--- src/rtl/vga_fb_arbiter.sv ---
// ---------------------------------------------------------------------------
// vga_fb_arbiter
//
// Shares one single-port framebuffer RAM between the VGA scanout fetcher
// (read-only) and a drawing/CPU writer (write-only). Scanout wins by
// default. An urgent scanout request always wins. A writer that has lost
// STARVE_MAX cycles in a row beats a non-urgent scanout request. Every RAM
// control output is registered.
//
// Ports
//   clk, rst        system clock, asynchronous active-high reset
//   disp_req        scanout read request (one read per granted cycle)
//   disp_urgent     scanout line FIFO near-empty, display must win
//   disp_addr       scanout read address
//   disp_grant      display request accepted this cycle (combinational)
//   disp_valid      disp_data holds read data (3 cycles after grant)
//   disp_data       returned pixel
//   wr_req          writer request, level, held until wr_ack
//   wr_addr/wr_data write address/data, stable while wr_req is high
//   wr_ack          one-cycle pulse, write is on the RAM bus this cycle
//   wr_starved      writer wait counter has reached STARVE_MAX
//   mem_addr/mem_we/mem_wdata   registered RAM controls
//   mem_rdata       RAM read data, valid 1 cycle after a read address
// ---------------------------------------------------------------------------
module vga_fb_arbiter #(
    parameter int ADDR_W     = 17,
    parameter int DATA_W     = 12,
    parameter int STARVE_MAX = 8
) (
    input  logic              clk,
    input  logic              rst,
    input  logic              disp_req,
    input  logic              disp_urgent,
    input  logic [ADDR_W-1:0] disp_addr,
    output logic              disp_grant,
    output logic              disp_valid,
    output logic [DATA_W-1:0] disp_data,
    input  logic              wr_req,
    input  logic [ADDR_W-1:0] wr_addr,
    input  logic [DATA_W-1:0] wr_data,
    output logic              wr_ack,
    output logic              wr_starved,
    output logic [ADDR_W-1:0] mem_addr,
    output logic              mem_we,
    output logic [DATA_W-1:0] mem_wdata,
    input  logic [DATA_W-1:0] mem_rdata
);

    localparam logic [7:0] STARVE_CNT = 8'(STARVE_MAX);

    typedef enum logic [1:0] {
        GNT_IDLE  = 2'd0,
        GNT_DISP  = 2'd1,
        GNT_WRITE = 2'd2
    } gnt_t;

    gnt_t       gnt;
    logic [7:0] wait_cnt;
    logic [7:0] wait_nxt;
    // rd_v1: read address on the RAM bus, rd_v2: mem_rdata valid
    logic       rd_v1;
    logic       rd_v2;

    // Per-cycle arbitration. The !wr_ack terms stop the still-high wr_req
    // in its own ack cycle from winning a second time.
    always_comb begin
        gnt = GNT_IDLE;
        if (rst) begin
            gnt = GNT_IDLE;
        end else if (disp_req && disp_urgent) begin
            gnt = GNT_DISP;
        end else if (wr_req && wr_starved && !wr_ack) begin
            gnt = GNT_WRITE;
        end else if (disp_req) begin
            gnt = GNT_DISP;
        end else if (wr_req && !wr_ack) begin
            gnt = GNT_WRITE;
        end
    end

    assign disp_grant = (gnt == GNT_DISP);

    // Wait counter holds during the ack cycle and saturates while an urgent
    // display keeps beating a starved writer.
    always_comb begin
        wait_nxt = wait_cnt;
        if (!wr_req || gnt == GNT_WRITE) begin
            wait_nxt = 8'd0;
        end else if (!wr_ack && wait_cnt != STARVE_CNT) begin
            wait_nxt = wait_cnt + 8'd1;
        end
    end

    always_ff @(posedge clk or posedge rst) begin
        if (rst) begin
            wait_cnt   <= 8'd0;
            wr_starved <= 1'b0;
        end else begin
            wait_cnt   <= wait_nxt;
            wr_starved <= (wait_nxt == STARVE_CNT);
        end
    end

    // RAM bus: address holds its last value on idle cycles.
    always_ff @(posedge clk or posedge rst) begin
        if (rst) begin
            mem_addr  <= '0;
            mem_we    <= 1'b0;
            mem_wdata <= '0;
            wr_ack    <= 1'b0;
        end else begin
            mem_we <= (gnt == GNT_WRITE);
            wr_ack <= (gnt == GNT_WRITE);
            if (gnt == GNT_DISP) begin
                mem_addr <= disp_addr;
            end else if (gnt == GNT_WRITE) begin
                mem_addr  <= wr_addr;
                mem_wdata <= wr_data;
            end
        end
    end

    // Fixed 3-cycle read return: grant -> address -> RAM data -> disp_data.
    always_ff @(posedge clk or posedge rst) begin
        if (rst) begin
            rd_v1      <= 1'b0;
            rd_v2      <= 1'b0;
            disp_valid <= 1'b0;
            disp_data  <= '0;
        end else begin
            rd_v1      <= (gnt == GNT_DISP);
            rd_v2      <= rd_v1;
            disp_valid <= rd_v2;
            if (rd_v2) begin
                disp_data <= mem_rdata;
            end
        end
    end

endmodule

--- config.mk ---
export PLATFORM = ihp-sg13g2
export DESIGN_NAME = vga_fb_arbiter
export DESIGN_NICKNAME = d
export VERILOG_FILES = /design/src/rtl/vga_fb_arbiter.sv
export SDC_FILE = /design/constraint.sdc
export NUM_CORES = 1
export LEC_CHECK = 0
export BUFFER_PORTS_ARGS = -buffer_cell sg13g2_buf_2
export CORE_ASPECT_RATIO = 0.7
export CORE_MARGIN = 20
export CORE_UTILIZATION = 54
export DETAILED_ROUTE_END_ITERATION = 10
export HOLD_SLACK_MARGIN = 0.15
export PLACE_DENSITY = 0.95
export SLEW_MARGIN = 20
export SYNTH_ARGS = -nofsm -noshare
export SYNTH_HDL_FRONTEND = slang
export SYNTH_SLANG_ARGS = --single-unit
--- constraint.sdc ---
create_clock -name clk -period 2.8 [get_ports clk]
set_input_delay 0.42 -clock clk [delete_from_list [all_inputs] [get_ports clk]]
set_output_delay 0.42 -clock clk [all_outputs]
set_load 0.005 [all_outputs]
Yosys cells after proc, flatten, opt, wreduce, memory -nomap -nowiden
Index checks and enable logic that the tools add are counted.

storage, ports and cells
  flip-flop bits (word level) = 54
  bits in latches = 0
  memory bits (writable) = 0
  memory bits (read-only) = 0
  bits of input ports = 63
  output and inout port bits = 46
  word-level logic and storage cells = 34
  memories = 0

cells by class
  add/subtract/negate cells = 1
  multipliers = 0
  divide/modulo/power cells = 0
  $lt $le $gt $ge = 0
  eq/ne operators = 4
  shift-type cells = 0
  mux-type cells = 9
  bitwise logic cells = 1
  reductions and logical operators = 10

operators by type and width
  cell                 count
  $mux 17              2
  $mux 8               2
  $mux 2               5
  $add 8x1->8 const B  1
  $eq 8x4->1 const B   1
  $ne 8x4->1 const B   1
  $logic_and 1x1->1    5
  $eq 2x1->1 const B   1
  $eq 2x2->1 const B   1
  $logic_not 1->1      2
  $reduce_and 2->1     1
  $reduce_bool 2->1    1
  $logic_or 1x1->1     1
  $not 1->1            1

Logic depth before layout (Yosys ltp)
Gate-level depths: netlist (run 1).

  depth after elaboration = 11
  mapped depth = 6

Worst setup path before layout (run 1)
Ideal clock, no wire load.

  kind = input-to-output
  start = in wr_req
  end = out disp_grant
  data arrival time = 0.853 ns
  data required time = 2.380 ns
  setup slack = 1.527 ns
  stages = 4
  path buffers = 2
  cell sequence = nor2b_1 -> buf_4 -> a21oi_2 -> buf_2

on the way
  word-level cells in the longest chain between the ends = 7

RTL lines
  element            line  RTL
  start, declared    38    input logic wr_req,
  $logic_and 1x1->1  76    end else if (wr_req && !wr_ack) begin
  $mux 2             76
  $mux 2             74    end else if (disp_req) begin
  $mux 2 *           72    end else if (wr_req && wr_starved && !wr_ack) begin
  $mux 2 *           70    end else if (disp_req && disp_urgent) begin
  $mux 2 *           68    if (rst) begin
  $eq 2x1->1 *       81    assign disp_grant = (gnt == GNT_DISP);
  end, declared      35    output logic disp_grant,

Every way passes the cells marked *; elsewhere a longest branch is shown, timed or not.

Final worst setup path (run 1)
Ends and elaborated chain as after synthesis.

==> impl_metrics.toml, run 1 <==
[logic_synthesis]
synth_cells = 231
synthFlopType = "dfrbpq_1"
syn_nets = 294
ys_warn_count = 1
netlist_area_um2 = 4660
netlist-cell-type-count = 28
yosys-top-cells-area = "dfrbpq_1 57%, mux2_1 9.3%, a221oi_1 5.3%"
ys_seq_area_share_pct = 56.7
yosysTopAreaCell = "dfrbpq_1"
avgSynthCellArea_um2 = 20.2
ys_ff_latch = 54
netlist.area_leader.share_pct = 56.7

[worst_setup_path]
cpMaxStageDelayCell = "nor2b_1"
path_class = "input port to primary output"
crit_fanout = 7
cp.arrival_ns = 1.03
cp_data_required_time_ns = 2.38
cp-end-kind = "primary output"
path_cells = "buf_2 -> nor2b_1 -> a21oi_2 -> buf_1 -> buf_2"
critPathBufInv = 3
cp_common_cell = "buf_2"
crit_family = "buffers and inverters"
cp-start-kind = "input port"
max_stage_delay_ns = 0.16

[timing]
drv_fanout = 0
setup_violations = 0
hold_viol_final = 0
min_period_ns = 1.45
rsz0062_at_grt = "no"
slew_headroom_pct = 90.4
drv_slew = 0
skew_ns = 0.00448
period_share_pct = 51.9
hold_ws_ns = 0.209
layout_setup_ws_ns = 1.35
worst_pin_slew_ns = 0.242
fin_setup_tns_ns = 0
fmax_ghz = 0.688

[finish]
stdcell_count = 361
diodes = 0
syn_to_final_growth_pct = 25.2
nNetsFinal = 424
design_area_um2 = 5840
drive_gt1_share_pct = 33.5

[cts]
cts-hold-fix-buffers = 0
cts_root_buffer = "buf_4"
clock-sinks = 54
clock_path_buffers = 2
cts_post_setup_buffers_inserted = 0
clkTransAtPathRegs_ns = 0.05
htreeDepth = 3
cts-buffers-inserted = 9
cts_resized = 0
cts_tree = "done"
clock_latency_ns = 0.23

[power_and_ir_drop]
pwr-share-seq_pct = 70.1
sw_frac_of_total_pct = 16.8
p_per_area_nw_per_um2 = 292
combPwrFrac_pct = 13.8
p_int_mw = 1.42
ir_drop_uv = 2240
clockPowerShare_pct = 16.0
netSwitchingPower_uw = 286
p_leak_nw = 173

[grt]
grt_busiest_layer = "Metal2"
grt_pass1_vias = 2185
overflow = 0
grt_max_degree = 9
gr-usage-all-layers_pct = 7.58
grt_pass1_wl_mm = 14.7
use_metal2_pct = 18.3
antenna_found_initial = 0
gr-usage-metal3_pct = 12.5
gr-usage-metal4_pct = 0.0765

[drt]
antenna_left = 0
routed_via_density = 5.71
drt_wl_total_mm = 9.90
vias = 2062
avgRoutedWirePerCell_um = 27.4
drc = 0
drt_iter0_drc = 121
dr.pass1.iters = 4

[die]
die_area_um2 = 17800
fp-row-count = 19
die_y_um = 118
taps = 0
die_w_um = 151
ios = 109
initial_core_util_pct = 58.6
core-area_um2 = 7960

[placed_design]
hpwl_mm = 8.28
dpl.cell_count = 350
place_ws_ns = 1.28
place_area_um2 = 5700
place.gp.congestion = 0.574
numPortBuffers = 108

[flow_run]
drv_cap = 0

[hold_path]
hp-class = "flop to flop"

[run_status]
status = "complete, no violations"
-- layer usage --
metal,vias up,wire length (um)
Metal2,906,5140
Metal4,0,230
Metal5,-,0
Metal1,1108,-
Metal3,48,4530
-- worst register-to-register path, delay by kind of cell, from the launching register on --
family / cells / stage delay (ns)
buf+inv: 2 / 0.36
flops: 1 / 0.23
compound gates: 1 / 0.19
simple gates: 3 / 0.35
-- logic make-up (layout without fill, tap and decap cells) --
family	Yosys count	count (layout)	share of synthesized area, %
simple gates	84	84	18.9
compound gates	26	26	7.54
mux	24	24	9.34
xor+xnor	7	7	2.18
flops	54	54	56.7
buf+inv	36	166	5.37
-- final timing paths --
kind                             start             to  slack, ns  cells after the start
worst max-delay path            wr_req     disp_grant       1.35                      5
worst min-delay path             rd_v1          rd_v2       0.21                      0
min in group asynchronous          rst   mem_addr[11]       0.56                      2
worst min register to register   rd_v1          rd_v2       0.21                      0
worst max register to register  mem_we    mem_addr[9]       1.54                      6
max in group asynchronous          rst  disp_data[10]       1.71                      4
-- placed cells by master, fill, tap and decap left out, drive strengths merged --
cell type	instances
a21o	2
a21oi	3
a221oi	17
a22oi	3
and2	17
and3	17
buf	143
dfrbpq	54
inv	23
mux2	24
nand2	4
nand2b	2
nand3	2
nand3b	2
nand4	2
nor2	11
nor2b	5
nor3	2
nor4	2
o21ai	1
or2	1
or3	17
xnor2	5
xor2	2
-- synth_stat cells (all sizes together), types with 3 or more instances --
| cell type | number |
|---|---|
| dfrbpq | 54 |
| xnor2 | 5 |
| and3 | 17 |
| mux2 | 24 |
| nand2 | 4 |
| a221oi | 17 |
| nor2b | 5 |
| a21oi | 3 |
| or3 | 17 |
| and2 | 17 |
| nor2 | 11 |
| inv | 21 |
| a22oi | 3 |
| buf | 15 |
-- final cells by class --
type | instances | area [um2]
Clock buffer | 9 | 131
Clock inverter | 2 | 10.9
Multi-Input combinational cell | 141 | 1770
Timing Repair Buffer | 134 | 1170
Fill cell | 346 | 2120
Sequential cell | 54 | 2650
Inverter | 21 | 114
-- registers in the layout, summed over array words and instances (netlist names) --
register	flops
mem_wdata	12
disp_data	12
mem_addr	17
wait_cnt	8
disp_valid	1
wr_starved	1
rd_v1	1
mem_we	1
rd_v2	1
-- metrics by stage --
stage	power, mW	utilization [%]
2_1_floorplan	1.31	-
5_1_grt	1.76	73.3
3_3_place_gp	1.44	71.5
4_1_cts	1.71	73.3
6_report	1.70	73.3
3_5_place_dp	1.45	71.5
-- power by group through the flow --
stage,Clock [mW],Combinational [mW],Sequential [mW]
2_1_floorplan,0,0.104,1.20
3_3_place_gp,0,0.231,1.20
3_5_place_dp,0,0.240,1.21
4_1_cts,0.279,0.239,1.20
5_1_grt,0.304,0.258,1.20
6_report,0.273,0.236,1.19
(Power assumes the default switching activity.)
==> run 2, diff against run 1 <==
- CORE_UTILIZATION: 54 -> 45
- PLACE_DENSITY: 0.95 -> 0.85
- clock period: 2.8 -> 1.2 ns (I/O delays scaled with it)
==> run 2 against run 1 <==
Clock-buffer cell count did not move. Sequential share of layout area fell by 3.8 points. Critical path depth fell by 1. Die area rose by 14%. Wire length rose by 8.2%. Critical endpoint unchanged. Global-route usage fell by 0.43 points. Register-to-register slack got worse by 1.4 ns. Total power rose by 140%. Via count rose by 7.5%.
==> impl_metrics.toml, run 2 (synthesis results as in run 1) <==
[run_status]
status = "complete, no violations"

[flow_run]
drv_cap = 0

[cts]
cts_tree = "done"
clkTransAtPathRegs_ns = 0.05
cts_root_buffer = "buf_4"
clock-sinks = 54
htreeDepth = 3
clock_latency_ns = 0.24
cts-buffers-inserted = 9
clock_path_buffers = 2

[timing]
fin_setup_tns_ns = 0
hold_ws_ns = 0.199
min_period_ns = 1.10
setup_violations = 0
skew_ns = 0.00678
period_share_pct = 91.5
worst_pin_slew_ns = 0.247
rsz0062_at_grt = "no"
fmax_ghz = 0.911
drv_fanout = 0
slew_headroom_pct = 90.1
hold_viol_final = 0
drv_slew = 0

[grt]
overflow = 0
gr-usage-all-layers_pct = 7.15
grt_pass1_wl_mm = 16.0
grt_pass1_vias = 2285
grt_max_degree = 9
antenna_found_initial = 0

[power_and_ir_drop]
combPwrFrac_pct = 15.4
ir_drop_uv = 13300
pwr-share-seq_pct = 68.9
p_per_area_nw_per_um2 = 636
p_int_mw = 3.36
p_leak_nw = 252
netSwitchingPower_uw = 685
clockPowerShare_pct = 15.7
sw_frac_of_total_pct = 16.9
power_mw = 4.05

[finish]
utilization_pct = 66.1
syn_to_final_growth_pct = 36.5
final_common_cell = "buf_2"
n_fill_cell = 456
largest-register = "mem_addr"
drive_gt1_share_pct = 35.2
design_area_um2 = 6370
seq_area_um2 = 2650
largest_reg_flops = 17
multi_input_area_um2 = 1780
top_regs = "mem_addr: 17 flops, disp_data: 12 flops, mem_wdata: 12 flops"
nNetsFinal = 458
diodes = 0
final_cell_mix = "121 x buf_2, 54 x dfrbpq_1, 25 x dlygate4sd3_1"

[drt]
drc = 0
route.metal3.wl_mm = 4.70
vias = 2216
avgRoutedWirePerCell_um = 27.1
wl_metal2_mm = 5.90
drt_iter0_drc = 161
antenna_left = 0
dr.pass1.iters = 4
drt_wl_total_mm = 10.7
dr_wl_metal4_um = 116
routed_via_density = 5.61

[worst_setup_path]
path_class = "flop to primary output"
cp_data_required_time_ns = 1.02
cp.arrival_ns = 0.92
cp-end-kind = "primary output"
crit_fanout = 8
cp-start-kind = "flop"

[placed_design]
place.gp.congestion = 0.556
place_area_um2 = 5800
numPortBuffers = 108
hpwl_mm = 8.55

[die]
taps = 0
die_y_um = 125
ios = 109
fp-row-count = 21
die_w_um = 162
die_area_um2 = 20200
initial_core_util_pct = 48.4
core-area_um2 = 9640

[hold_path]
hp-class = "flop to flop"
run 2: changes by cell type in the layout (fill, tap and decap cells not counted), sizes merged:
cell | previous run | this run
buf | 143 | 152
dlygate4sd3 | 0 | 25
run 2: critical path, stage by stage, from the launching register on:
cell      delay, ns
dfrbpq_1       0.24
nor2b_2        0.08
a21oi_2        0.12
buf_2          0.15
buf_2          0.10
run 2: layout make-up:
type / count / area share [%]
sequential: 54 / 41.5
multi-input combinational: 141 / 27.9
clock inverter: 2 / 0.171
timing repair buffer: 168 / 26.5
inverter: 21 / 1.82
clock buffer: 9 / 2.05
run 2: final timing paths:
check / start / to / slack [ns] / cells past startpoint
setup / recovery: mem_we / disp_grant / 0.10 / 4
hold / removal: rd_v1 / rd_v2 / 0.20 / 0
setup reg to reg: mem_we / wait_cnt[6] / 0.14 / 5
hold reg to reg: rd_v1 / rd_v2 / 0.20 / 0
max in group asynchronous: rst / mem_wdata[9] / 0.62 / 4
min in group asynchronous: rst / mem_wdata[1] / 0.37 / 3
run 2: layer usage:
metal   vias to the layer above  share of wire (%)  global-route usage [%]
Metal2                      999                 55                    18.1
Metal4                        0                1.1                       0
Metal1                     1181                  -                       -
Metal3                       36                 44                    11.3
Metal5                        -                  0                       0
run 2: timing repair:
action / CTS / global route
hold endpoints to repair: 26 / 0
setup buffers: 0 / 2
hold buffers: 25 / 0
pin swaps: 0 / 0
gates resized for setup: 1 / 2
setup endpoints to repair: 1 / 1
run 2: power groups by stage:
| stage | Sequential (mW) | Clock, mW | Combinational [mW] |
|---|---|---|---|
| 2_1_floorplan | 2.80 | 0 | 0.242 |
| 3_3_place_gp | 2.81 | 0 | 0.562 |
| 3_5_place_dp | 2.81 | 0 | 0.578 |
| 4_1_cts | 2.79 | 0.658 | 0.627 |
| 5_1_grt | 2.80 | 0.715 | 0.680 |
| 6_report | 2.79 | 0.637 | 0.623 |
run 2: per-stage QoR:
step | instances | setup WS [ns]
finish | 395 | 0.102
global route | 395 | 0.0187
CTS | 393 | 0.00266
detailed placement | 357 | 0.0252
floorplan | 231 | 0.217
global placement | 357 | 0.0805
==> run 3, diff against run 2 <==
- ABC_AREA: not set -> 1
- CORE_MARGIN: 20 -> not set
- CORE_UTILIZATION: 45 -> 44
==> run 3 against run 2 <==
Wire length is 3.6% higher. Register-to-register slack lost 0.10 ns. Critical endpoint is now wr_starved. Flip-flop and latch count unchanged. Maximum frequency fell by 5.5%. Synthesized area down 8.5%. Worst setup slack got worse by 0.064 ns. Core utilization grew 0.13 points. Sequential share of layout area rose by 1.5 points.
==> impl_metrics.toml, run 3 <==
[placed_design]
place_ws_ns = 0.0178
hpwl_mm = 8.19
dpl.cell_count = 351
numPortBuffers = 108
place.gp.congestion = 0.561

[logic_synthesis]
ys_warn_count = 1
netlist_area_um2 = 4270
avgSynthCellArea_um2 = 19.3
yosys-top-cells-area = "dfrbpq_1 62%, mux2_1 10%, nand3_1 5.3%"
ys_ff_latch = 54
synthFlopType = "dfrbpq_1"
synth_common_cells = "54 x dfrbpq_1, 25 x nand3_1, 24 x mux2_1, 23 x nor2_1, 20 x o21ai_1"
netlist.area_leader.share_pct = 62.0
syn_nets = 284
synth_most_common_cell = "dfrbpq_1"
yosysTopAreaCell = "dfrbpq_1"
ys_seq_area_share_pct = 62.0
netlist-cell-type-count = 20
synth_cells = 221

[grt]
grt_pass1_vias = 2306
grt_pass1_wl_mm = 16.1
overflow = 0
antenna_found_initial = 0
gr-usage-all-layers_pct = 8.16
grt_max_degree = 9

[worst_setup_path]
cp-start-kind = "flop"
cp_data_required_time_ns = 1.30
cp-end-kind = "flop"
cp.arrival_ns = 1.27
crit_fanout = 4
path_class = "flop to flop"

[finish]
top_regs = "mem_addr: 17 flops, disp_data: 12 flops, mem_wdata: 12 flops"
stdcell_count = 397
nNetsFinal = 460
largest_reg_flops = 17
diodes = 0
largest-register = "mem_addr"
utilization_pct = 66.2
final_common_cell = "buf_2"
drive_gt1_share_pct = 37.0
syn_to_final_growth_pct = 44.2
final_cell_mix = "115 x buf_2, 52 x dfrbpq_1, 33 x dlygate4sd3_1"

[die]
taps = 0
fp-row-count = 21
die_y_um = 117
core-area_um2 = 9300
die_area_um2 = 17900
initial_core_util_pct = 45.9
die_w_um = 153
ios = 109

[power_and_ir_drop]
p_leak_nw = 244
p_per_area_nw_per_um2 = 655
ir_drop_uv = 7020
power_mw = 4.03

[cts]
clock_path_buffers = 2
clock_latency_ns = 0.23
cts_tree = "done"
cts-buffers-inserted = 9
clock-sinks = 54
clkTransAtPathRegs_ns = 0.05
cts_root_buffer = "buf_4"
htreeDepth = 3

[drt]
routed_via_density = 5.62
drc = 0
dr.pass1.iters = 4
vias = 2230
antenna_left = 0
avgRoutedWirePerCell_um = 28.0
drt_wl_total_mm = 11.1
drt_iter0_drc = 141

[run_status]
status = "complete, no violations"

[timing]
slew_headroom_pct = 91.4
skew_ns = 0.00352
worst_pin_slew_ns = 0.214
setup_violations = 0
period_share_pct = 96.9
layout_setup_ws_ns = 0.0376
rsz0062_at_grt = "yes"
drv_slew = 0
hold_ws_ns = 0.169
hold_viol_final = 0
drv_fanout = 0
fmax_ghz = 0.860
min_period_ns = 1.16

[hold_path]
hp-class = "input port to flop"

[flow_run]
drv_cap = 0
[run 3: critical path: stages (launching register included)]
cell,delay (ns)
dfrbpq_2,0.22
inv_4,0.04
nand3_1,0.10
nor2_2,0.07
and2_2,0.13
nand2_2,0.06
nor2_2,0.07
inv_2,0.05
o21ai_1,0.11
a21oi_2,0.10
nor3_2,0.09
[run 3: cell families (layout without fill, tap and decap cells)]
logic type	Yosys count	count (layout)	share of synthesized area, %
AOI/OAI and AO/OA	38	38	8.21
buffers and inverters	31	207	4.76
DFF	54	54	62.0
muxes	24	24	10.2
and+or+nand+nor	74	74	14.8
[run 3: path summary, 6_finish.rpt]
| kind | slack [ns] | cells after the start | startpoint | endpoint |
|---|---|---|---|---|
| max | 0.04 | 10 | mem_we | wr_starved |
| min | 0.17 | 3 | disp_addr[6] | mem_addr[6] |
| max reg2reg | 0.04 | 10 | mem_we | wr_starved |
| min reg2reg | 0.20 | 0 | rd_v1 | rd_v2 |
| max in group asynchronous | 0.61 | 4 | rst | mem_addr[9] |
| min in group asynchronous | 0.37 | 3 | rst | mem_we |
[run 3: timing repair]
item / CTS / global route
endpoints found under the setup margin: 2 / 25
gates resized for setup: 1 / 10
hold buffers: 25 / 8
hold endpoints to repair: 25 / 6
setup buffers: 1 / 1
pin swaps: 0 / 1
[run 3: layout make-up]
class	instances	area, um2
Clock inverter	2	10.9
Clock buffer	9	131
Sequential cell	54	2650
Inverter	21	134
Fill cell	449	3140
Timing Repair Buffer	175	1800
Multi-Input combinational cell	136	1430
[run 3: power breakdown]
| group | total [mW] | switching (mW) | internal [mW] |
|---|---|---|---|
| clock | 0.653 | 0.371 | 0.282 |
| sequential | 2.78 | 0.0814 | 2.69 |
| combinational | 0.605 | 0.249 | 0.356 |
[run 3: routing by layer]
metal / GRT usage, % / vias up / routed length, um
Metal1: - / 1142 / -
Metal2: 19.9 / 1023 / 5570
Metal3: 13.3 / 65 / 5130
Metal4: 0.363 / 0 / 399
Metal5: 0 / - / 0
[run 3: per-stage QoR]
stage	instance area [um2]	TNS, ns
finish	6150	0
detailed placement	5430	0
global route	6150	-0.0463
global placement	5420	0
floorplan	4270	0
CTS	5980	0
